This design was run with modified .lib files in place of the original ASAP7 PDK's. Gate delays, capacitances and power were changed (see the excerpt below), so these are not the results of the original ASAP7. The PDK's .lef, .gds and wire RC files are unchanged.

`config.mk`:
```
export PLATFORM = asap7
export DESIGN_NAME = vga_scan_timer_flat
export DESIGN_NICKNAME = d
export VERILOG_FILES = /design/src/rtl/vga_scan_timer_if.sv /design/src/rtl/vga_scan_timer.sv /design/src/flat_wrapper.sv
export SDC_FILE = /design/constraint.sdc
export NUM_CORES = 1
export LEC_CHECK = 0
export BC_NLDM_LIB_FILES = /design/modified/asap7sc7p5t_AO_RVT_FF_nldm_211120.lib /design/modified/asap7sc7p5t_INVBUF_RVT_FF_nldm_220122.lib /design/modified/asap7sc7p5t_OA_RVT_FF_nldm_211120.lib /design/modified/asap7sc7p5t_SIMPLE_RVT_FF_nldm_211120.lib /design/modified/asap7sc7p5t_SEQ_RVT_FF_nldm_220123.lib
export BUFFER_PORTS_ARGS = -buffer_cell BUFx2_ASAP7_75t_R
export CORE_UTILIZATION = 50
export CORNER = BC
export DETAILED_ROUTE_END_ITERATION = 8
export PLACE_DENSITY = 0.76
export SYNTH_ARGS = -nofsm -noshare
export SYNTH_HDL_FRONTEND = slang
export SYNTH_SLANG_ARGS = --single-unit
export TNS_END_PERCENT = 10
```
`constraint.sdc`:
```
# times in ps, capacitances in fF
create_clock -name clk -period 220 [get_ports clk]
set_input_delay 11 -clock clk [delete_from_list [all_inputs] [get_ports clk]]
set_output_delay 11 -clock clk [all_outputs]
set_load 0.5 [all_outputs]
```
`src/rtl/vga_scan_timer_if.sv`:
```
// Scan-timer bus: advance enable in, pixel position / sync / strobes out.
interface vga_scan_timer_if #(
  parameter int unsigned H_W = 10,
  parameter int unsigned V_W = 10
);
  logic           en;
  logic           pix_tick;
  logic [H_W-1:0] pos_x;
  logic [V_W-1:0] pos_y;
  logic           hsync;
  logic           vsync;
  logic           video_on;
  logic           line_start;
  logic           frame_start;

  // Timer side: consumes enable, produces scan state.
  modport master (
    input  en,
    output pix_tick, pos_x, pos_y, hsync, vsync, video_on, line_start, frame_start
  );

  // Renderer / controller side.
  modport slave (
    output en,
    input  pix_tick, pos_x, pos_y, hsync, vsync, video_on, line_start, frame_start
  );
endinterface

```
`src/rtl/vga_scan_timer.sv`:
```
// VGA scan generator: pixel prescaler plus horizontal/vertical counters with registered
// sync, active-video and line/frame strobes. All decoded outputs are taken from the
// next-state counter values so they change on the same edge as pos_x/pos_y.
module vga_scan_timer #(
  parameter int unsigned CLK_PER_PIX = 2,
  parameter int unsigned H_ACTIVE    = 640,
  parameter int unsigned H_FP        = 16,
  parameter int unsigned H_SYNC      = 96,
  parameter int unsigned H_BP        = 48,
  parameter int unsigned V_ACTIVE    = 480,
  parameter int unsigned V_FP        = 10,
  parameter int unsigned V_SYNC      = 2,
  parameter int unsigned V_BP        = 33,
  parameter bit          SYNC_POL    = 1'b0,
  parameter int unsigned H_W         = 10,
  parameter int unsigned V_W         = 10
) (
  input logic              clk,
  input logic              rst_n,
  vga_scan_timer_if.master bus
);

  localparam int unsigned H_TOTAL = H_ACTIVE + H_FP + H_SYNC + H_BP;
  localparam int unsigned V_TOTAL = V_ACTIVE + V_FP + V_SYNC + V_BP;
  localparam int unsigned PRE_W   = (CLK_PER_PIX > 1) ? $clog2(CLK_PER_PIX) : 1;

  localparam logic [PRE_W-1:0] PRE_LAST = PRE_W'(CLK_PER_PIX - 1);
  localparam logic [H_W-1:0]   H_LAST   = H_W'(H_TOTAL - 1);
  localparam logic [V_W-1:0]   V_LAST   = V_W'(V_TOTAL - 1);
  localparam logic [H_W-1:0]   H_VIS    = H_W'(H_ACTIVE);
  localparam logic [V_W-1:0]   V_VIS    = V_W'(V_ACTIVE);
  localparam logic [H_W-1:0]   HS_BEG   = H_W'(H_ACTIVE + H_FP);
  localparam logic [H_W-1:0]   HS_END   = H_W'(H_ACTIVE + H_FP + H_SYNC);
  localparam logic [V_W-1:0]   VS_BEG   = V_W'(V_ACTIVE + V_FP);
  localparam logic [V_W-1:0]   VS_END   = V_W'(V_ACTIVE + V_FP + V_SYNC);

  logic [PRE_W-1:0] r_pre;
  logic [H_W-1:0]   r_pos_x;
  logic [V_W-1:0]   r_pos_y;
  logic             r_hsync;
  logic             r_vsync;
  logic             r_video_on;
  logic             r_line_start;
  logic             r_frame_start;

  logic [PRE_W-1:0] w_pre_nxt;
  logic [H_W-1:0]   w_pos_x_nxt;
  logic [V_W-1:0]   w_pos_y_nxt;
  logic             w_pre_last;
  logic             w_tick;
  logic             w_x_last;
  logic             w_y_last;
  logic             w_hsync_nxt;
  logic             w_vsync_nxt;
  logic             w_video_on_nxt;
  logic             w_line_start_nxt;
  logic             w_frame_start_nxt;

  assign w_pre_last = (r_pre == PRE_LAST);
  assign w_tick     = bus.en && w_pre_last;
  assign w_x_last   = (r_pos_x == H_LAST);
  assign w_y_last   = (r_pos_y == V_LAST);

  // Next-state counters and decode of the position they will hold after this edge.
  always_comb begin
    w_pre_nxt   = w_pre_last ? '0 : r_pre + PRE_W'(1);
    w_pos_x_nxt = r_pos_x;
    w_pos_y_nxt = r_pos_y;
    if (w_tick) begin
      if (w_x_last) begin
        w_pos_x_nxt = '0;
        w_pos_y_nxt = w_y_last ? '0 : r_pos_y + V_W'(1);
      end else begin
        w_pos_x_nxt = r_pos_x + H_W'(1);
      end
    end
    w_hsync_nxt       = ((w_pos_x_nxt >= HS_BEG) && (w_pos_x_nxt < HS_END)) ? SYNC_POL
                                                                            : ~SYNC_POL;
    w_vsync_nxt       = ((w_pos_y_nxt >= VS_BEG) && (w_pos_y_nxt < VS_END)) ? SYNC_POL
                                                                            : ~SYNC_POL;
    w_video_on_nxt    = (w_pos_x_nxt < H_VIS) && (w_pos_y_nxt < V_VIS);
    // Strobes are gated by w_tick, so they drop to 0 in any disabled clock.
    w_line_start_nxt  = w_tick && w_x_last;
    w_frame_start_nxt = w_line_start_nxt && w_y_last;
  end

  // Scan state: advances only while enabled; strobes reload every clock.
  always_ff @(posedge clk or negedge rst_n) begin
    if (!rst_n) begin
      r_pre         <= '0;
      r_pos_x       <= '0;
      r_pos_y       <= '0;
      r_hsync       <= ~SYNC_POL;
      r_vsync       <= ~SYNC_POL;
      r_video_on    <= 1'b0;
      r_line_start  <= 1'b0;
      r_frame_start <= 1'b0;
    end else begin
      if (bus.en) begin
        r_pre      <= w_pre_nxt;
        r_pos_x    <= w_pos_x_nxt;
        r_pos_y    <= w_pos_y_nxt;
        r_hsync    <= w_hsync_nxt;
        r_vsync    <= w_vsync_nxt;
        r_video_on <= w_video_on_nxt;
      end
      r_line_start  <= w_line_start_nxt;
      r_frame_start <= w_frame_start_nxt;
    end
  end

  assign bus.pix_tick    = w_tick;
  assign bus.pos_x       = r_pos_x;
  assign bus.pos_y       = r_pos_y;
  assign bus.hsync       = r_hsync;
  assign bus.vsync       = r_vsync;
  assign bus.video_on    = r_video_on;
  assign bus.line_start  = r_line_start;
  assign bus.frame_start = r_frame_start;

endmodule

```
`src/flat_wrapper.sv`:
```
// flat-port wrapper written by rule: the top's interface ports become plain ports
module vga_scan_timer_flat 
#(
  parameter int unsigned CLK_PER_PIX = 2,
  parameter int unsigned H_ACTIVE    = 640,
  parameter int unsigned H_FP        = 16,
  parameter int unsigned H_SYNC      = 96,
  parameter int unsigned H_BP        = 48,
  parameter int unsigned V_ACTIVE    = 480,
  parameter int unsigned V_FP        = 10,
  parameter int unsigned V_SYNC      = 2,
  parameter int unsigned V_BP        = 33,
  parameter bit          SYNC_POL    = 1'b0,
  parameter int unsigned H_W         = 10,
  parameter int unsigned V_W         = 10
)
  (clk, rst_n, bus_en, bus_pix_tick, bus_pos_x, bus_pos_y, bus_hsync, bus_vsync, bus_video_on, bus_line_start, bus_frame_start);
  vga_scan_timer_if #(.H_W(H_W), .V_W(V_W)) bus_i ();
  input logic clk;
  input logic rst_n;
  input wire logic [$bits(bus_i.en)-1:0] bus_en;
  output wire logic [$bits(bus_i.pix_tick)-1:0] bus_pix_tick;
  output wire logic [$bits(bus_i.pos_x)-1:0] bus_pos_x;
  output wire logic [$bits(bus_i.pos_y)-1:0] bus_pos_y;
  output wire logic [$bits(bus_i.hsync)-1:0] bus_hsync;
  output wire logic [$bits(bus_i.vsync)-1:0] bus_vsync;
  output wire logic [$bits(bus_i.video_on)-1:0] bus_video_on;
  output wire logic [$bits(bus_i.line_start)-1:0] bus_line_start;
  output wire logic [$bits(bus_i.frame_start)-1:0] bus_frame_start;
  assign bus_i.en = bus_en;
  assign bus_pix_tick = bus_i.pix_tick;
  assign bus_pos_x = bus_i.pos_x;
  assign bus_pos_y = bus_i.pos_y;
  assign bus_hsync = bus_i.hsync;
  assign bus_vsync = bus_i.vsync;
  assign bus_video_on = bus_i.video_on;
  assign bus_line_start = bus_i.line_start;
  assign bus_frame_start = bus_i.frame_start;
  vga_scan_timer #(.CLK_PER_PIX(CLK_PER_PIX), .H_ACTIVE(H_ACTIVE), .H_FP(H_FP), .H_SYNC(H_SYNC), .H_BP(H_BP), .V_ACTIVE(V_ACTIVE), .V_FP(V_FP), .V_SYNC(V_SYNC), .V_BP(V_BP), .SYNC_POL(SYNC_POL), .H_W(H_W), .V_W(V_W)) u_core (.clk(clk), .rst_n(rst_n), .bus(bus_i));
endmodule
```
`asap7_excerpts/config.mk`:
```
# Some lines of asap7/config.mk
# The design's config.mk overrides what is set with ?=.
export DONT_USE_CELLS          = *x1p*_ASAP7* *xp*_ASAP7*
export DONT_USE_CELLS          += SDF* ICG*
export MIN_ROUTING_LAYER       ?= M2
export MIN_CLK_ROUTING_LAYER   ?= M4
export MAX_ROUTING_LAYER       ?= M7
```
`asap7_excerpts/tech.lef`:
```
# Some lines of asap7/lef/asap7_tech_1x_201209.lef
LAYER M1
  TYPE ROUTING ;
  DIRECTION VERTICAL ;
  PITCH 0.036 ;
  WIDTH 0.018 ;
END M1
LAYER M2
  TYPE ROUTING ;
  DIRECTION HORIZONTAL ;
  WIDTH 0.018 ;
  PITCH 0.045 0.036 ;
END M2
LAYER M3
  TYPE ROUTING ;
  DIRECTION VERTICAL ;
  PITCH 0.036 ;
  WIDTH 0.018 ;
END M3
LAYER M4
  TYPE ROUTING ;
  DIRECTION HORIZONTAL ;
  PITCH 0.048 ;
  WIDTH 0.024 ;
END M4
LAYER M5
  TYPE ROUTING ;
  DIRECTION VERTICAL ;
  PITCH 0.048 ;
  WIDTH 0.024 ;
END M5
LAYER M6
  TYPE ROUTING ;
  DIRECTION HORIZONTAL ;
  PITCH 0.064 ;
  WIDTH 0.032 ;
END M6
LAYER M7
  TYPE ROUTING ;
  DIRECTION VERTICAL ;
  PITCH 0.064 ;
  WIDTH 0.032 ;
  TYPE ROUTING ;
  DIRECTION VERTICAL ;
END M7
# Some lines of asap7/lef/asap7sc7p5t_28_R_1x_220121a.lef
SITE asap7sc7p5t
  CLASS CORE ;
  SIZE 0.054 BY 0.270 ;
END asap7sc7p5t
```
`asap7_excerpts/setRC.tcl`:
```
# Some lines of asap7/setRC.tcl
# kohm/um and fF/um, for estimates until the routed wires are extracted.
set_layer_rc -layer M2 -resistance 4.62311E-02 -capacitance 1.84542E-01
set_layer_rc -layer M3 -resistance 3.63251E-02 -capacitance 1.53955E-01
set_layer_rc -layer M4 -resistance 2.03083E-02 -capacitance 1.89434E-01
set_layer_rc -layer M5 -resistance 1.93005E-02 -capacitance 1.71593E-01
set_layer_rc -layer M6 -resistance 1.18619E-02 -capacitance 1.76146E-01
set_layer_rc -layer M7 -resistance 1.25311E-02 -capacitance 1.47030E-01
set_wire_rc -signal -resistance 3.23151E-02 -capacitance 1.73323E-01
set_wire_rc -clock -resistance 5.13971E-02 -capacitance 1.44549E-01
```
`asap7_excerpts/modified/cells.lib`:
```
/* modified .lib: these are not the original PDK's values */
/* An excerpt, not the whole library; the values are the modified ones that the flow read. Cells:
   for some kinds of gate, the type with the most instances after synthesis (run 1). Some cells of
   the worst setup path after synthesis (run 1) are included. Delay tables are given for some arcs
   of that path, cut to the rows and columns near its slews and loads. The other tables are samples,
   cut to their first index points. All files have the units and conditions of the first. Everything
   else is left out. */
/* /design/modified/asap7sc7p5t_AO_RVT_FF_nldm_211120.lib (modified) */
library (asap7sc7p5t_AO_RVT_FF_nldm_211120) {
  delay_model : table_lookup;
  capacitive_load_unit (1,ff);
  leakage_power_unit : "1pW";
  time_unit : "1ps";
  voltage_unit : "1V";
  nom_voltage : 0.77;
  lu_table_template (delay_template_7x7_x1) {
    variable_1 : input_net_transition;
    variable_2 : total_output_net_capacitance;
  }
  cell (AO21x1_ASAP7_75t_R) {
    area : 0.08748;
    leakage_power () {
      value : 53.3098;
    }
    pin (Y) {
      direction : output;
      function : "(A1 * A2) + (B)";
      timing () {
        related_pin : "A1";
        timing_sense : positive_unate;
        timing_type : combinational;
        cell_rise (delay_template_7x7_x1) {
          index_1 ("5, 10, 20");
          index_2 ("0.72, 1.44");
          values ( \
            "13.413, 15.8874", \
            "14.3681, 16.8465", \
            "15.9493, 18.4731" \
          );
        }
      }
    }
    pin (A1) {
      direction : input;
      capacitance : 0.73781;
    }
    pin (A2) {
      direction : input;
      capacitance : 0.754666;
    }
    pin (B) {
      direction : input;
      capacitance : 0.755011;
    }
  }
}
/* /design/modified/asap7sc7p5t_INVBUF_RVT_FF_nldm_220122.lib (modified) */
library (asap7sc7p5t_INVBUF_RVT_FF_nldm_211120) {
  lu_table_template (delay_template_7x7_x1) {
    variable_1 : input_net_transition;
    variable_2 : total_output_net_capacitance;
  }
  cell (BUFx2_ASAP7_75t_R) {
    area : 0.0729;
    leakage_power () {
      value : 89.588;
    }
    pin (Y) {
      direction : output;
      function : "A";
    }
    pin (A) {
      direction : input;
      capacitance : 0.663598;
    }
  }
  cell (BUFx6f_ASAP7_75t_R) {
    area : 0.1458;
    pin (Y) {
      direction : output;
      function : "A";
      timing () {
        related_pin : "A";
        timing_sense : positive_unate;
        timing_type : combinational;
        cell_fall (delay_template_7x7_x1) {
          index_1 ("20, 40");
          index_2 ("5.76, 11.52");
          values ( \
            "16.9996, 19.5473", \
            "21.2346, 23.9004" \
          );
        }
      }
    }
    pin (A) {
      direction : input;
      capacitance : 1.53313;
    }
  }
  cell (INVx1_ASAP7_75t_R) {
    area : 0.04374;
    leakage_power () {
      value : 26.7453;
    }
    pin (Y) {
      direction : output;
      function : "!A";
      timing () {
        related_pin : "A";
        timing_sense : negative_unate;
        timing_type : combinational;
        cell_rise (delay_template_7x7_x1) {
          index_1 ("5, 10, 20");
          index_2 ("0.72, 1.44, 2.88");
          values ( \
            "6.28063, 8.66876, 13.3451", \
            "8.06795, 10.7023, 15.3576", \
            "10.5973, 14.0966, 19.6106" \
          );
        }
      }
    }
    pin (A) {
      direction : input;
      capacitance : 0.615344;
    }
  }
}
/* /design/modified/asap7sc7p5t_OA_RVT_FF_nldm_211120.lib (modified) */
library (asap7sc7p5t_OA_RVT_FF_nldm_211120) {
  lu_table_template (delay_template_7x7_x1) {
    variable_1 : input_net_transition;
    variable_2 : total_output_net_capacitance;
  }
  power_lut_template (power_template_7x7_x1) {
    variable_1 : input_transition_time;
    variable_2 : total_output_net_capacitance;
  }
  cell (OA31x2_ASAP7_75t_R) {
    area : 0.2187;
    leakage_power () {
      value : 104.185;
    }
    pin (Y) {
      direction : output;
      function : "(A1 * B1) + (A2 * B1) + (A3 * B1)";
      timing () {
        related_pin : "A1";
        timing_sense : positive_unate;
        timing_type : combinational;
        cell_rise (delay_template_7x7_x1) {
          index_1 ("5, 10, 20");
          index_2 ("1.44, 2.88");
          values ( \
            "19.788, 22.4114", \
            "21.033, 23.6657", \
            "23.8147, 26.4347" \
          );
        }
      }
      internal_power () {
        related_pin : "B1";
        when : "(!A1 * !A2 * A3)";
        rise_power (power_template_7x7_x1) {
          index_1 ("5, 10");
          index_2 ("1.44, 2.88, 5.76");
          values ( \
            "0.336959, 0.347562, 0.363159", \
            "0.331421, 0.341845, 0.357473" \
          );
        }
      }
    }
    pin (A1) {
      direction : input;
      capacitance : 0.976859;
    }
    pin (A2) {
      direction : input;
      capacitance : 0.981166;
    }
    pin (A3) {
      direction : input;
      capacitance : 1.15869;
    }
    pin (B1) {
      direction : input;
      capacitance : 0.556164;
    }
  }
}
/* /design/modified/asap7sc7p5t_SIMPLE_RVT_FF_nldm_211120.lib (modified) */
library (asap7sc7p5t_SIMPLE_RVT_FF_nldm_250407) {
  lu_table_template (delay_template_7x7) {
    variable_1 : input_net_transition;
    variable_2 : total_output_net_capacitance;
  }
  power_lut_template (power_template_7x7) {
    variable_1 : input_transition_time;
    variable_2 : total_output_net_capacitance;
  }
  cell (AND2x4_ASAP7_75t_R) {
    area : 0.1458;
    pin (Y) {
      direction : output;
      function : "(A * B)";
      timing () {
        related_pin : "B";
        timing_sense : positive_unate;
        timing_type : combinational;
        cell_rise (delay_template_7x7) {
          index_1 ("10, 20, 40, 80");
          index_2 ("2.88, 5.76");
          values ( \
            "14.2658, 16.5585", \
            "16.6377, 18.944", \
            "19.7208, 22.0592", \
            "23.7377, 26.0986" \
          );
        }
      }
    }
    pin (A) {
      direction : input;
      capacitance : 1.20727;
    }
    pin (B) {
      direction : input;
      capacitance : 1.16341;
    }
  }
  cell (AND3x1_ASAP7_75t_R) {
    area : 0.08748;
    cell_leakage_power : 54.81;
    leakage_power () {
      value : 54.81;
    }
    pin (Y) {
      direction : output;
      function : "(A * B * C)";
    }
    pin (A) {
      direction : input;
      capacitance : 0.699055;
    }
    pin (B) {
      direction : input;
      capacitance : 0.655318;
    }
    pin (C) {
      direction : input;
      capacitance : 0.690596;
    }
  }
  cell (NAND2x1_ASAP7_75t_R) {
    area : 0.08748;
    cell_leakage_power : 43.0835;
    leakage_power () {
      value : 43.0835;
    }
    pin (Y) {
      direction : output;
      function : "(!A) + (!B)";
      timing () {
        related_pin : "A";
        timing_sense : negative_unate;
        timing_type : combinational;
        cell_rise (delay_template_7x7) {
          index_1 ("5, 10, 20");
          index_2 ("0.72, 1.44, 2.88");
          values ( \
            "10.3141, 12.9771, 18.1536", \
            "12.494, 15.1729, 20.3846", \
            "16.3514, 19.5389, 24.9561" \
          );
        }
      }
    }
    pin (A) {
      direction : input;
      capacitance : 1.20846;
    }
    pin (B) {
      direction : input;
      capacitance : 1.21022;
    }
  }
  cell (NOR2x1_ASAP7_75t_R) {
    area : 0.08748;
    cell_leakage_power : 27.9825;
    leakage_power () {
      value : 27.9825;
    }
    pin (Y) {
      direction : output;
      function : "(!A * !B)";
      timing () {
        related_pin : "A";
        timing_sense : negative_unate;
        timing_type : combinational;
        cell_rise (delay_template_7x7) {
          index_1 ("5, 10, 20");
          index_2 ("0.72, 1.44, 2.88");
          values ( \
            "9.40427, 12.0226, 17.1436", \
            "11.0935, 13.7954, 18.942", \
            "13.2697, 16.4911, 22.2099" \
          );
        }
      }
    }
    pin (A) {
      direction : input;
      capacitance : 1.14391;
    }
    pin (B) {
      direction : input;
      capacitance : 1.1594;
    }
  }
  cell (OR3x1_ASAP7_75t_R) {
    area : 0.08748;
    cell_leakage_power : 89.5522;
    leakage_power () {
      value : 89.5522;
    }
    pin (Y) {
      direction : output;
      function : "(A) + (B) + (C)";
    }
    pin (A) {
      direction : input;
      capacitance : 0.797508;
    }
    pin (B) {
      direction : input;
      capacitance : 0.748088;
    }
    pin (C) {
      direction : input;
      capacitance : 0.788447;
    }
  }
  cell (OR4x1_ASAP7_75t_R) {
    area : 0.10206;
    pin (Y) {
      direction : output;
      function : "(A) + (B) + (C) + (D)";
      timing () {
        related_pin : "C";
        timing_sense : positive_unate;
        timing_type : combinational;
        cell_fall (delay_template_7x7) {
          index_1 ("10, 20");
          index_2 ("1.44, 2.88, 5.76");
          values ( \
            "32.2263, 37.5012, 46.374", \
            "34.2013, 39.4765, 48.3525" \
          );
        }
      }
    }
    pin (A) {
      direction : input;
      capacitance : 0.801455;
    }
    pin (B) {
      direction : input;
      capacitance : 0.748647;
    }
    pin (C) {
      direction : input;
      capacitance : 0.747047;
    }
    pin (D) {
      direction : input;
      capacitance : 0.76914;
    }
  }
  cell (TIEHIx1_ASAP7_75t_R) {
    area : 0.04374;
    cell_leakage_power : 0.605392;
    leakage_power () {
      value : 0.605392;
    }
    pin (H) {
      direction : output;
      function : "1";
    }
  }
  cell (XNOR2x1_ASAP7_75t_R) {
    area : 0.17496;
    pin (Y) {
      direction : output;
      function : "(A * B) + (!A * !B)";
      timing () {
        related_pin : "B";
        timing_sense : non_unate;
        timing_type : combinational;
        cell_rise (delay_template_7x7) {
          index_1 ("10, 20, 40");
          index_2 ("0.72, 1.44, 2.88");
          values ( \
            "11.1328, 13.6013, 18.4229", \
            "13.4179, 16.2994, 21.481", \
            "16.8283, 20.2799, 26.319" \
          );
        }
      }
    }
    pin (A) {
      direction : input;
      capacitance : 1.76528;
    }
    pin (B) {
      direction : input;
      capacitance : 1.7842;
    }
  }
  cell (XNOR2x2_ASAP7_75t_R) {
    area : 0.16038;
    cell_leakage_power : 92.619;
    leakage_power () {
      value : 92.619;
    }
    pin (Y) {
      direction : output;
      function : "(A * B) + (!A * !B)";
      internal_power () {
        related_pin : "B";
        rise_power (power_template_7x7) {
          index_1 ("5, 10");
          index_2 ("1.44, 2.88, 5.76");
          values ( \
            "1.60157, 1.62685, 1.6483", \
            "1.58628, 1.61004, 1.6328" \
          );
        }
      }
    }
    pin (A) {
      direction : input;
      capacitance : 1.13635;
    }
    pin (B) {
      direction : input;
      capacitance : 1.06506;
    }
  }
}
/* /design/modified/asap7sc7p5t_SEQ_RVT_FF_nldm_220123.lib (modified) */
library (asap7sc7p5t_SEQ_RVT_FF_nldm_220123) {
  lu_table_template (delay_template_7x7) {
    variable_1 : input_net_transition;
    variable_2 : total_output_net_capacitance;
  }
  power_lut_template (passive_power_template_7x1) {
    variable_1 : input_transition_time;
  }
  cell (DFFASRHQNx1_ASAP7_75t_R) {
    area : 0.37908;
    leakage_power () {
      value : 156.35;
    }
    pin (QN) {
      direction : output;
      function : "IQN";
      timing () {
        related_pin : "CLK";
        timing_sense : non_unate;
        timing_type : rising_edge;
        cell_fall (delay_template_7x7) {
          index_1 ("5, 10");
          index_2 ("1.44, 2.88, 5.76, 11.52");
          values ( \
            "54.9994, 63.589, 76.6903, 97.819", \
            "57.0899, 65.6805, 78.7779, 99.9057" \
          );
        }
      }
    }
    pin (CLK) {
      direction : input;
      capacitance : 0.422648;
      internal_power () {
        when : "(!D * !RESETN * !SETN * !QN)";
        rise_power (passive_power_template_7x1) {
          index_1 ("5, 10");
          values ( \
            "0.364605, 0.359329" \
          );
        }
      }
    }
    pin (D) {
      direction : input;
      capacitance : 0.52368;
    }
    pin (RESETN) {
      direction : input;
      capacitance : 0.674444;
    }
    pin (SETN) {
      direction : input;
      capacitance : 0.978146;
    }
    ff (IQN,IQNN) {
      clear : "!SETN";
      clocked_on : "CLK";
      next_state : "!D";
      preset : "!RESETN";
    }
  }
}
```
(results with the modified .lib)
======== After elaboration in Yosys (flattened, before gate mapping) ========
Cells that the tools add are included.
storage, ports and cells
  bits in registers ....................... 26
  logic and storage cells ................. 33
  input port bits ......................... 3
  output and inout port bits .............. 26
cells by class
  add/sub/neg operators ................... 3
  order comparisons ....................... 6
  equality and inequality tests ........... 2
  reductions and logical operators ........ 6
  mux-type cells .......................... 8
operators with widths
  operator               number
  $mux 10                5
  $add 10x1->10 const B  2
  $eq 10x10->1 const B   2
  $lt 10x10->1 const B   2
  $lt 10x9->1 const B    2
  $ge 10x10->1 const B   1
  $ge 10x9->1 const B    1
  $logic_and 1x1->1      6
  $mux 1                 3
  $add 1x1->1 const B    1

======== Depth between registers and ports, before layout ========
Gate-level depths: netlist (run 1).
  depth after elaboration ................. 7
  depth in mapped cells ................... 7
  mapped depth without buffers ............ 6

======== Least setup slack after synthesis (run 1) ========
OpenSTA, ideal clock, no wires.
  path kind ............................... register to register
  start point ............................. reg u_core.r_pos_x[0] (netlist: u_core.bus.pos_x[0])
  end point ............................... reg u_core.r_pos_y[3] (netlist: u_core.bus.pos_y[3])
  library setup time ...................... 19.7 ps
  data required time ...................... 200.3 ps
  slack ................................... -23.4 ps
  buffers on the path ..................... 1
  stages on the path, launching flop included .. 7
  arrival ................................. 223.7 ps
  clock period less this slack ............ 243.4 ps
  path through ............................ DFFASRHQNx1 -> OR3x1 -> OR4x1 -> BUFx6f -> OR4x1 -> XNOR2x1 -> AND2x4
on the way
  longest elaborated chain between the ends .. 3
RTL lines
  element                   RTL line               source
  start: declaration        vga_scan_timer.sv:38   logic [H_W-1:0] r_pos_x;
  start signal: assignment  vga_scan_timer.sv:101  r_pos_x <= w_pos_x_nxt;
  $eq 10x10->1              vga_scan_timer.sv:61   assign w_x_last = (r_pos_x == H_LAST);
  $mux 10                   vga_scan_timer.sv:70   if (w_x_last) begin
  $mux 10                   vga_scan_timer.sv:69   if (w_tick) begin
  end signal: assignment    vga_scan_timer.sv:102  r_pos_y <= w_pos_y_nxt;
  end: declaration          vga_scan_timer.sv:39   logic [V_W-1:0] r_pos_y;
Every way passes these cells.
A chain may end at the register's enable or synchronous reset.

======== Final worst setup path (run 1) ========
  start point ............................. reg u_core.r_pos_x[1] (netlist: u_core.bus.pos_x[1])
  end point ............................... reg u_core.r_video_on (netlist: u_core.bus.video_on)
on the way
  longest elaborated chain between the ends .. 5
  elaborated cells between the ends (all ways) .. 9
  classes of those cells .................. add/sub: 1; order compare: 2; eq/ne: 1; mux: 4; reduce/logical: 1
RTL lines
  element                                               RTL line                                    source
  $add 10x1->10 / $eq 10x10->1 (equally long branches)  vga_scan_timer.sv:74, vga_scan_timer.sv:61
  $mux 10                                               vga_scan_timer.sv:70
  $mux 10                                               vga_scan_timer.sv:69
  $lt 10x10->1 / $lt 10x9->1 (equally long branches)    vga_scan_timer.sv:81                        w_video_on_nxt = (w_pos_x_nxt < H_VIS) && (w_pos_y_nxt < V_VIS);
  $logic_and 1x1->1 (*)                                 vga_scan_timer.sv:81
  end signal: assignment                                vga_scan_timer.sv:105                       r_video_on <= w_video_on_nxt;
  end: declaration                                      vga_scan_timer.sv:42                        logic r_video_on;
Every way passes the cells marked *; elsewhere a longest branch is shown, timed or not.

======== Use of the excerpt's cells after synthesis (run 1) ========
cells by type
  cell                           number  area of all instances (um^2)
  DFFASRHQNx1                    26      9.856
  INVx1                          25      1.094
  XNOR2x2                        9       1.443
  OR3x1                          9       0.787
  OR4x1                          7       0.714
  AND3x1                         7       0.612
  NOR2x1                         7       0.612
  OA31x2                         6       1.312
  NAND2x1                        5       0.437
  AO21x1                         4       0.350
  XNOR2x1                        2       0.350
  BUFx2                          2       0.146
  AND2x4                         1       0.146
  BUFx6f                         1       0.146
  TIEHIx1                        1       0.044
  types not in the excerpt (20)  42      4.695
  all cells                      154     22.745

======== Cell delays on the worst setup path before layout (run 1) ========
OpenSTA, ideal clock, no wires.
start of the path
  path kind ............................... register to register
  launch clock arrival .................... 0.0 ps
arc by arc
  cell         timing arc  transitions   input transition (ps)  output load (fF)  arc delay (ps)
  DFFASRHQNx1  CLK to QN   rise to fall  0.0                    4.05              66.8
  OR3x1        A to Y      fall to fall  44.0                   1.52              33.7
  OR4x1        C to Y      fall to fall  14.9                   3.05              39.0
  BUFx6f       A to Y      fall to fall  24.7                   7.87              18.9
  OR4x1        B to Y      fall to fall  10.0                   2.46              34.6
  XNOR2x1      B to Y      fall to rise  21.7                   1.16              15.5
  AND2x4       B to Y      rise to rise  22.4                   0.52              15.1
at the end point
  arrival ................................. 223.7 ps
  data required time ...................... 200.3 ps
  slack ................................... -23.4 ps

(results with the modified .lib)
==> results_dict.tcl, run 1 <==
set metrics [dict create \
    drive_above_1_share 0.5000 \
    die_area_um2 76.46 \
    use_m2 0.1645 \
    cts_buffer_depth 2 \
    vias 1840 \
    hp-class "in -> async" \
    dr_wl_m3_um 232 \
    violations "negative setup slack" \
    clock-skew-final_ps 3.117 \
    power_frac_comb 0.578 \
    track_usage 0.07598 \
    r2r_slack_ps -12 \
    area_delta_synth_final_pct 39.04 \
    synth-seq-area-share 0.4333 \
    grt.m3_usage 0.1604 \
    htree_levels 1 \
    fillers 224 \
    drc_errors 0 \
    clock_tree.root_cell "BUFx2" \
    arrival_ps 264 \
    synth_area_um2 22.75 \
    final_core_util 0.7288 \
    fmax_ghz 4.303 \
    layout_setup_ws_ps -12.39 \
    grt_max_degree 27 \
    yosysWarnings 1 \
    post_dp_cell_area_um2 30.49 \
    place_hpwl_um 368 \
    design.core.area_um2 43.39 \
    die_h_um 8.744 \
    endpoint "u_core.bus.video_on" \
    postRouteAntennaNets 0 \
    setup_viol 9 \
    drt_iter0_drc 48 \
    min_period_over_period 1.056 \
    clk_latency_ps 34 \
    post_drt_wl_per_cell_um 1.526 \
    ys_seq_elements 26 \
    top_usage_layer "M2" \
    crit_fanout 7 \
    synth_adder_area_share 0 \
    slew_headroom 0.7699 \
    p_sw_frac 0.3292 \
    finalHoldViolations 0 \
    place_congestion 0.5317 \
    avgViaCountPerCell 6.093 \
    portBuffers 28 \
    initial_core_util 0.5242 \
    drtPass1Iterations 2 \
    synth-compound-area-share 0.1397 \
    fin_area_um2 31.62 \
    cts.clk_slew.worst_paths_ps 26 \
    r2r_start "u_core.bus.pos_x[1]" \
    grt_pass1_wl_um 753 \
    postSynthAreaPerCell_um2 0.1477 \
    internal-power_uw 555.6 \
    layout_common_cells "BUFx3 (41), BUFx2 (35), DFFASRHQNx1 (26), TIEHIx1 (26), INVx1 (25)" \
    min_period_ps 232.4 \
    clkSinkCount 26 \
    setup.worst_path.start_class "flip-flop" \
    p_switching_uw 272.7 \
    synth_xor_area_frac 0.07885 \
    yosys.area_share.simple 0.2654 \
    io_pins 29 \
    cts_tree "done" \
    drt_wl_total_um 461 \
    final_common_cell "BUFx3" \
    r2r-end "u_core.bus.video_on" \
    rsz0062_at_grt "true" \
    diodes 0 \
    dr_wl_m4_um 48 \
    r2r_cells 6 \
    cts_buffers 3 \
    leakagePower_nw 17.26 \
    peakVddDrop_uv 5301 \
    drv_cap 0 \
    powerDensity_mw_per_mm2 26190 \
    synthCells 154 \
    fin_nets 258 \
    crit_required_ps 252 \
    endpoint_kind "flip-flop" \
    finalMaxSlewViolations 0 \
    status "finished with violations" \
    p_clk_frac 0.106 \
    overflow 0 \
    synth_comb_area_leader "simple AND/OR/NAND/NOR gates" \
    seq_power_share 0.316 \
    grt_use_m4 0.02627 \
    chipWidth_um 8.744 \
    grt_pass1_vias 1679 \
    startpoint "u_core.bus.pos_x[1]" \
    yosysUniqueCellTypes 35 \
    wl_m2_um 170 \
    worstMarginPinSlew_ps 73.63 \
    crit_type "reg -> reg" \
    rows 24 \
]
cell type report:
| type | count | area (µm²) | share of cell area |
|---|---|---|---|
| tie cells | 26 | 1.137 | 0.03596 |
| flip-flops and latches | 26 | 9.856 | 0.3117 |
| inverters | 32 | 1.545 | 0.04887 |
| clock buffers | 4 | 0.3353 | 0.01060 |
| well taps | 48 | 1.400 | 0.04426 |
| repair buffers | 74 | 6.065 | 0.1918 |
| multi-input cells | 92 | 11.28 | 0.3568 |
critical path: stages (launching register included):
cell         delay (ps)
DFFASRHQNx1          70
OR3x1                33
OR4x2                44
BUFx6f               19
OA211x2              21
OR3x1                21
AO32x1               21
cells by family after synthesis:
logic type | count (synthesis)
AND/OR/NAND/NOR | 59
buffers and inverters | 35
flip-flops | 26
XOR/XNOR | 11
AO/OA/AOI/OAI | 22
other | 1
synthesized netlist by cell type (all sizes together):
master      n  area share
AND2        4       0.018
OA21        4       0.018
NAND2       6       0.026
OA31        6       0.058
INV        32       0.068
AO31        1       0.010
XNOR2      11       0.079
OR3         9       0.035
AND3        7       0.027
OR4         8       0.037
BUF         3       0.013
OR5         3       0.015
AO21        4       0.015
TIEHI       1      0.0019
DFFASRHQN  26        0.43
OA22        1      0.0064
NOR2        7       0.027
AO221       1      0.0064
AND4        3       0.013
OR2         7       0.031
OAI21       2       0.010
NOR3        2       0.014
OA211       2       0.010
AO32        1      0.0051
AND5        3       0.023
sequential cells by signal (all words and copies together), names as in the netlist:
name                    flops
u_core.r_pre                1
u_core.bus.pos_y           10
u_core.bus.vsync            1
u_core.bus.line_start       1
u_core.bus.video_on         1
u_core.bus.pos_x           10
u_core.bus.frame_start      1
u_core.bus.hsync            1
per-stage QoR:
| stage | cells | TNS (ps) | hold slack, ps | setup WS, ps | power [mW] |
|---|---|---|---|---|---|
| 5_1_grt | 302 | -118.0 | 5.547 | -16.34 | 0.8517 |
| 3_3_place_gp | 292 | -116.7 | 12.91 | -17.02 | 0.7159 |
| 4_1_cts | 302 | -62.78 | 4.369 | -11.32 | 0.8217 |
| 6_report | 302 | -73.63 | 3.985 | -12.39 | 0.8284 |
| 3_5_place_dp | 292 | -163.4 | 13.37 | -20.15 | 0.7208 |
| 2_1_floorplan | 179 | -107.2 | -24.08 | -22.18 | 0.5313 |
power groups by stage:
stage                     registers (mW)  clock network, mW  logic [mW]
after detailed placement           0.270                  0       0.451
after global routing               0.264             0.0919       0.496
after global placement             0.268                  0       0.448
after floorplan                    0.294                  0       0.237
after CTS                          0.261             0.0886       0.472
final                              0.262             0.0875       0.479
layer usage:
layer	vias to the layer above	share of wire
M2	1019	0.37
M1	690	-
M5	0	0.017
M4	13	0.10
M7	-	0
M3	118	0.50
M6	0	0
how the worst min path moves through the flow:
stage                     start                   to  slack [ps]  cells after the start
final                     rst_n  u_core.bus.pos_x[0]           4                      4
after detailed placement  rst_n  u_core.bus.pos_x[0]          13                      1
after floorplan           rst_n     u_core.bus.hsync         -24                      0
after global routing      rst_n  u_core.bus.pos_x[3]           6                      4
after CTS                 rst_n  u_core.bus.pos_x[0]           4                      4
after global placement    rst_n  u_core.bus.pos_x[0]          13                      1
repair_timing:
item	in CTS	in global routing
endpoints found under the setup margin	14	12
endpoints found under the hold margin	27	0
pin swaps	7	4
hold buffers	4	0
setup buffers	2	0
gates resized for setup	5	1
(Power assumes the default switching activity.)
==> run 2, diff against run 1 <==
- PLACE_DENSITY: 0.76 -> 0.73
- clock period: 220 -> 290 ps (I/O delays scaled with it)
(results with the modified .lib)
==> run 2 against run 1 <==
The flow now finishes without violations. First-iteration DRC count shrank 4.2%. Count of clock-buffer cells in the layout is the same. Sequential cell count unchanged. Combinational power down 43%. Routed wire length is 4.6% lower. Via count shrank 9.6%. Sequential power is 19% lower. Register-to-register slack improved by 45 ps. Final cell count down 11%. Fmax fell by 9.8%. Power is 34% lower. Hold slack worse by 3.0 ps. Largest cell class unchanged.
==> results_dict.tcl, run 2 (synthesis gave the netlist of run 1 again) <==
set metrics [dict create \
    diodes 0 \
    setup.worst_path.start_class "flip-flop" \
    p_clk_frac 0.121 \
    internal-power_uw 358.5 \
    cts_buffer_depth 2 \
    post_dp_cell_area_um2 27.60 \
    chipWidth_um 8.744 \
    r2r_start "u_core.bus.pos_x[1]" \
    fmax_ghz 3.879 \
    postRouteAntennaNets 0 \
    final_core_util 0.6522 \
    final_common_cell "BUFx2" \
    initial_core_util 0.5242 \
    fin_area_um2 28.30 \
    seq_power_share 0.385 \
    peakVddDrop_uv 3788 \
    layout_common_cells "BUFx2 (36), DFFASRHQNx1 (26), TIEHIx1 (26), INVx1 (25)" \
    clkSinkCount 26 \
    grt_max_degree 26 \
    die_area_um2 76.46 \
    postCtsSetupBuffers 0 \
    powerDensity_mw_per_mm2 19360 \
    overflow 0 \
    setup_viol 0 \
    r2r_slack_ps 32 \
    endpoint_kind "flip-flop" \
    clk_latency_ps 34 \
    power_frac_comb 0.494 \
    finalMaxSlewViolations 0 \
    slew_headroom 0.7857 \
    arrival_ps 276 \
    rsz0062_at_grt "false" \
    post_drt_wl_per_cell_um 1.642 \
    fin_nets 224 \
    crit_required_ps 309 \
    clock_tree.root_cell "BUFx2" \
    io_pins 29 \
    finalHoldViolations 0 \
    drc_errors 0 \
    clock-skew-final_ps 2.882 \
    status "complete, no violations" \
    worstMarginPinSlew_ps 68.56 \
    fin_tns_setup_ps 0 \
    min_period_over_period 0.8888 \
    drt_wl_total_um 440 \
    place_congestion 0.5111 \
    leakagePower_nw 13.48 \
    post_cts_resized 0 \
    crit_fanout 7 \
    htree_levels 1 \
    cts_tree "done" \
    hp-class "in -> async" \
    place_hpwl_um 334.5 \
    rows 24 \
    area_delta_synth_final_pct 24.42 \
    drv_cap 0 \
    cts.clk_slew.worst_paths_ps 27 \
    design.core.area_um2 43.39 \
    vias 1663 \
    drive_above_1_share 0.4000 \
    drtPass1Iterations 2 \
    track_usage 0.07295 \
    crit_type "reg -> reg" \
    drt_iter0_drc 46 \
    p_switching_uw 189.4 \
    die_h_um 8.744 \
    min_period_ps 257.8 \
    portBuffers 28 \
    grt_pass1_vias 1547 \
    cts_buffers 3 \
    avgViaCountPerCell 6.205 \
    startpoint "u_core.bus.pos_x[1]" \
    p_sw_frac 0.3457 \
    postCtsHoldBufs 5 \
    fillers 232 \
    grt_pass1_wl_um 717 \
]
[run 2: critical path, stage by stage (launching register included)]
cell	delay, ps
DFFASRHQNx1	78
OR3x1	35
OR4x1	48
BUFx3	24
NOR2x1	20
AO21x1	20
OR2x2	16
[run 2: cell type report]
type | count | area, µm² | area share
clock buffers | 4 | 0.3353 | 0.01185
inverters | 32 | 1.545 | 0.05461
multi-input cells | 92 | 11.01 | 0.3890
flip-flops and latches | 26 | 9.856 | 0.3483
well taps | 48 | 1.400 | 0.04946
tie cells | 26 | 1.137 | 0.04019
repair buffers | 40 | 3.018 | 0.1066
[run 2: final timing paths]
| kind | endpoint | depth (start not counted) |
|---|---|---|
| max | u_core.bus.pos_x[8] | 6 |
| min | u_core.bus.hsync | 5 |
| max reg2reg | u_core.bus.pos_x[8] | 6 |
| min reg2reg | u_core.bus.video_on | 2 |
| max in group asynchronous | u_core.bus.vsync | 5 |
| min in group clk | u_core.r_pre | 2 |
[run 2: per-stage QoR]
stage                     std cells  worst slack [ps]  power (mW)  hold slack [ps]
after floorplan                 179             46.61      0.4030           -20.58
after global placement          259             41.01      0.4792            16.85
after detailed placement        259             38.99      0.4829            17.18
after CTS                       268             34.35      0.5498            1.177
after global routing            268             26.70      0.5641           0.7677
final                           268             32.23      0.5479           0.9805
[run 2: power groups by stage]
stage               Combinational, mW  Clock (mW)  Sequential, mW
floorplan                       0.180           0           0.223
global placement                0.265           0           0.214
detailed placement              0.268           0           0.215
CTS                             0.271      0.0681           0.211
global route                    0.280      0.0711           0.213
finish                          0.271      0.0663           0.211
[run 2: layer usage]
layer / global-route usage / wire length [µm] / vias to the layer above
M7: 0 / 0 / -
M6: 0 / 0 / 0
M5: 0.01571 / 7 / 0
M4: 0.02359 / 44 / 15
M3: 0.1517 / 224 / 109
M2: 0.1631 / 163 / 918
M1: - / - / 621
==> run 3, diff against run 2 <==
- RECOVER_POWER: unset -> 50
(results with the modified .lib)
==> run 3 against run 2 <==
Setup slack got worse by 0.19 ps. Via count rose by 0.24%. Non-clock buffer count did not move. Sequential power barely moved. First-iteration DRC count did not move. Power fell by 0.42%. Clock power barely moved. Cell area fell by 0.15%. Sequential share of layout area rose by 0.054 points. Critical path type unchanged. Critical endpoint unchanged. Largest cell class unchanged. Largest power group unchanged.
==> results_dict.tcl, run 3 (synthesis gave the netlist of run 1 again) <==
set metrics [dict create \
    crit_fanout 7 \
    track_usage 0.07295 \
    area_delta_synth_final_pct 24.23 \
    fin_area_um2 28.26 \
    clock-skew-final_ps 2.861 \
    powerDensity_mw_per_mm2 19310 \
    endpoint_kind "flip-flop" \
    wl_m2_um 163 \
    grt_max_degree 26 \
    fin_tns_setup_ps 0 \
    fmax_ghz 3.877 \
    initial_core_util 0.5242 \
    place_congestion 0.5111 \
    min_period_ps 258.0 \
    drtPass1Iterations 2 \
    hp-class "in -> async" \
    post_cts_resized 0 \
    drt_wl_total_um 440 \
    worstMarginPinSlew_ps 68.52 \
    io_pins 29 \
    diodes 0 \
    layout_setup_ws_ps 32.05 \
    setup.worst_path.start_class "flip-flop" \
    die_h_um 8.744 \
    finalHoldViolations 0 \
    grt_pass1_vias 1547 \
    cts.clk_slew.worst_paths_ps 27 \
    design.core.area_um2 43.39 \
    dr_wl_m3_um 224 \
    overflow 0 \
    leakagePower_nw 13.41 \
    peakVddDrop_uv 3782 \
    drc_errors 0 \
    vias 1667 \
    postCtsHoldBufs 5 \
    htree_levels 1 \
    avgViaCountPerCell 6.220 \
    post-place-ws_ps 38.99 \
    setup_viol 0 \
    routed.top_layer "M5" \
    min_period_over_period 0.8895 \
    rsz0062_at_grt "false" \
    chipWidth_um 8.744 \
    post_drt_wl_per_cell_um 1.642 \
    drv_cap 0 \
    finalMaxSlewViolations 0 \
    portBuffers 28 \
    drive_above_1_share 0.3955 \
    clk_latency_ps 34 \
    final_common_cell "BUFx2" \
    slew_headroom 0.7859 \
    crit_type "reg -> reg" \
    cts_tree "done" \
    arrival_ps 277 \
    rows 24 \
    grt_pass1_wl_um 717 \
    postRouteAntennaNets 0 \
    post_dp_cell_area_um2 27.60 \
    clock_tree.root_cell "BUFx2" \
    clkSinkCount 26 \
    crit_required_ps 309 \
    cts_buffers 3 \
    dr_wl_m4_um 44 \
    layout_common_cells "BUFx2 (38), INVx1 (26), DFFASRHQNx1 (26), TIEHIx1 (26)" \
    die_area_um2 76.46 \
    place_hpwl_um 334.5 \
    postCtsSetupBuffers 0 \
    drt_iter0_drc 46 \
    fillers 235 \
    cts_buffer_depth 2 \
    status "complete, no violations" \
    fin_nets 224 \
]
[run 3: cell types whose count changed in the layout (fill, tap and decap cells not counted)]
cell / previous run / this run
BUFx3: 7 / 5
INVx2: 5 / 4
INVx1: 25 / 26
BUFx2: 36 / 38
[run 3: cell type report]
type                    instances  area [µm²]  share of cell area
repair buffers                 40       2.989              0.1058
multi-input cells              92       11.01              0.3896
well taps                      48       1.400             0.04954
flip-flops and latches         26       9.856              0.3488
tie cells                      26       1.137             0.04025
clock buffers                   4      0.3353             0.01187
inverters                      32       1.531             0.05418
[run 3: report_power, final]
| part | leakage (nW) | total [mW] | switching (mW) | internal (mW) |
|---|---|---|---|---|
| logic | 10.7 | 0.269 | 0.117 | 0.152 |
| registers | 2.52 | 0.210 | 0.0354 | 0.175 |
| clock network | 0.235 | 0.0664 | 0.0362 | 0.0301 |
| total | 13.4 | 0.546 | 0.189 | 0.357 |
[run 3: path summary, 6_finish.rpt]
check / start / endpoint / slack [ps] / depth (start not counted)
min in group clk: bus_en / u_core.r_pre / 2 / 2
max in group asynchronous: rst_n / u_core.bus.vsync / 225 / 5
setup / recovery: u_core.bus.pos_x[1] / u_core.bus.pos_x[8] / 32 / 6
hold reg to reg: u_core.bus.video_on / u_core.bus.video_on / 61 / 2
setup reg to reg: u_core.bus.pos_x[1] / u_core.bus.pos_x[8] / 32 / 6
hold / removal: rst_n / u_core.bus.hsync / 1 / 5
[run 3: per-stage QoR]
stage	utilization	hold slack, ps	instances	total power, mW
after floorplan	-	-20.58	179	0.4030
after global placement	0.6361	16.85	259	0.4792
after detailed placement	0.6361	17.18	259	0.4829
after CTS	0.6522	1.177	268	0.5498
after global routing	0.6512	0.7677	268	0.5617
final	0.6512	0.9843	268	0.5456
[run 3: routing by layer]
metal  global-route usage  vias up
M1                      -      621
M2                 0.1631      920
M3                 0.1517      111
M4                0.02359       15
M5                0.01571        0
M6                      0        0
M7                      0        -
[run 3: critical path: stages, from the launching register on]
cell	delay, ps
DFFASRHQNx1	78
OR3x1	35
OR4x1	48
BUFx3	24
NOR2x1	20
AO21x1	20
OR2x2	16
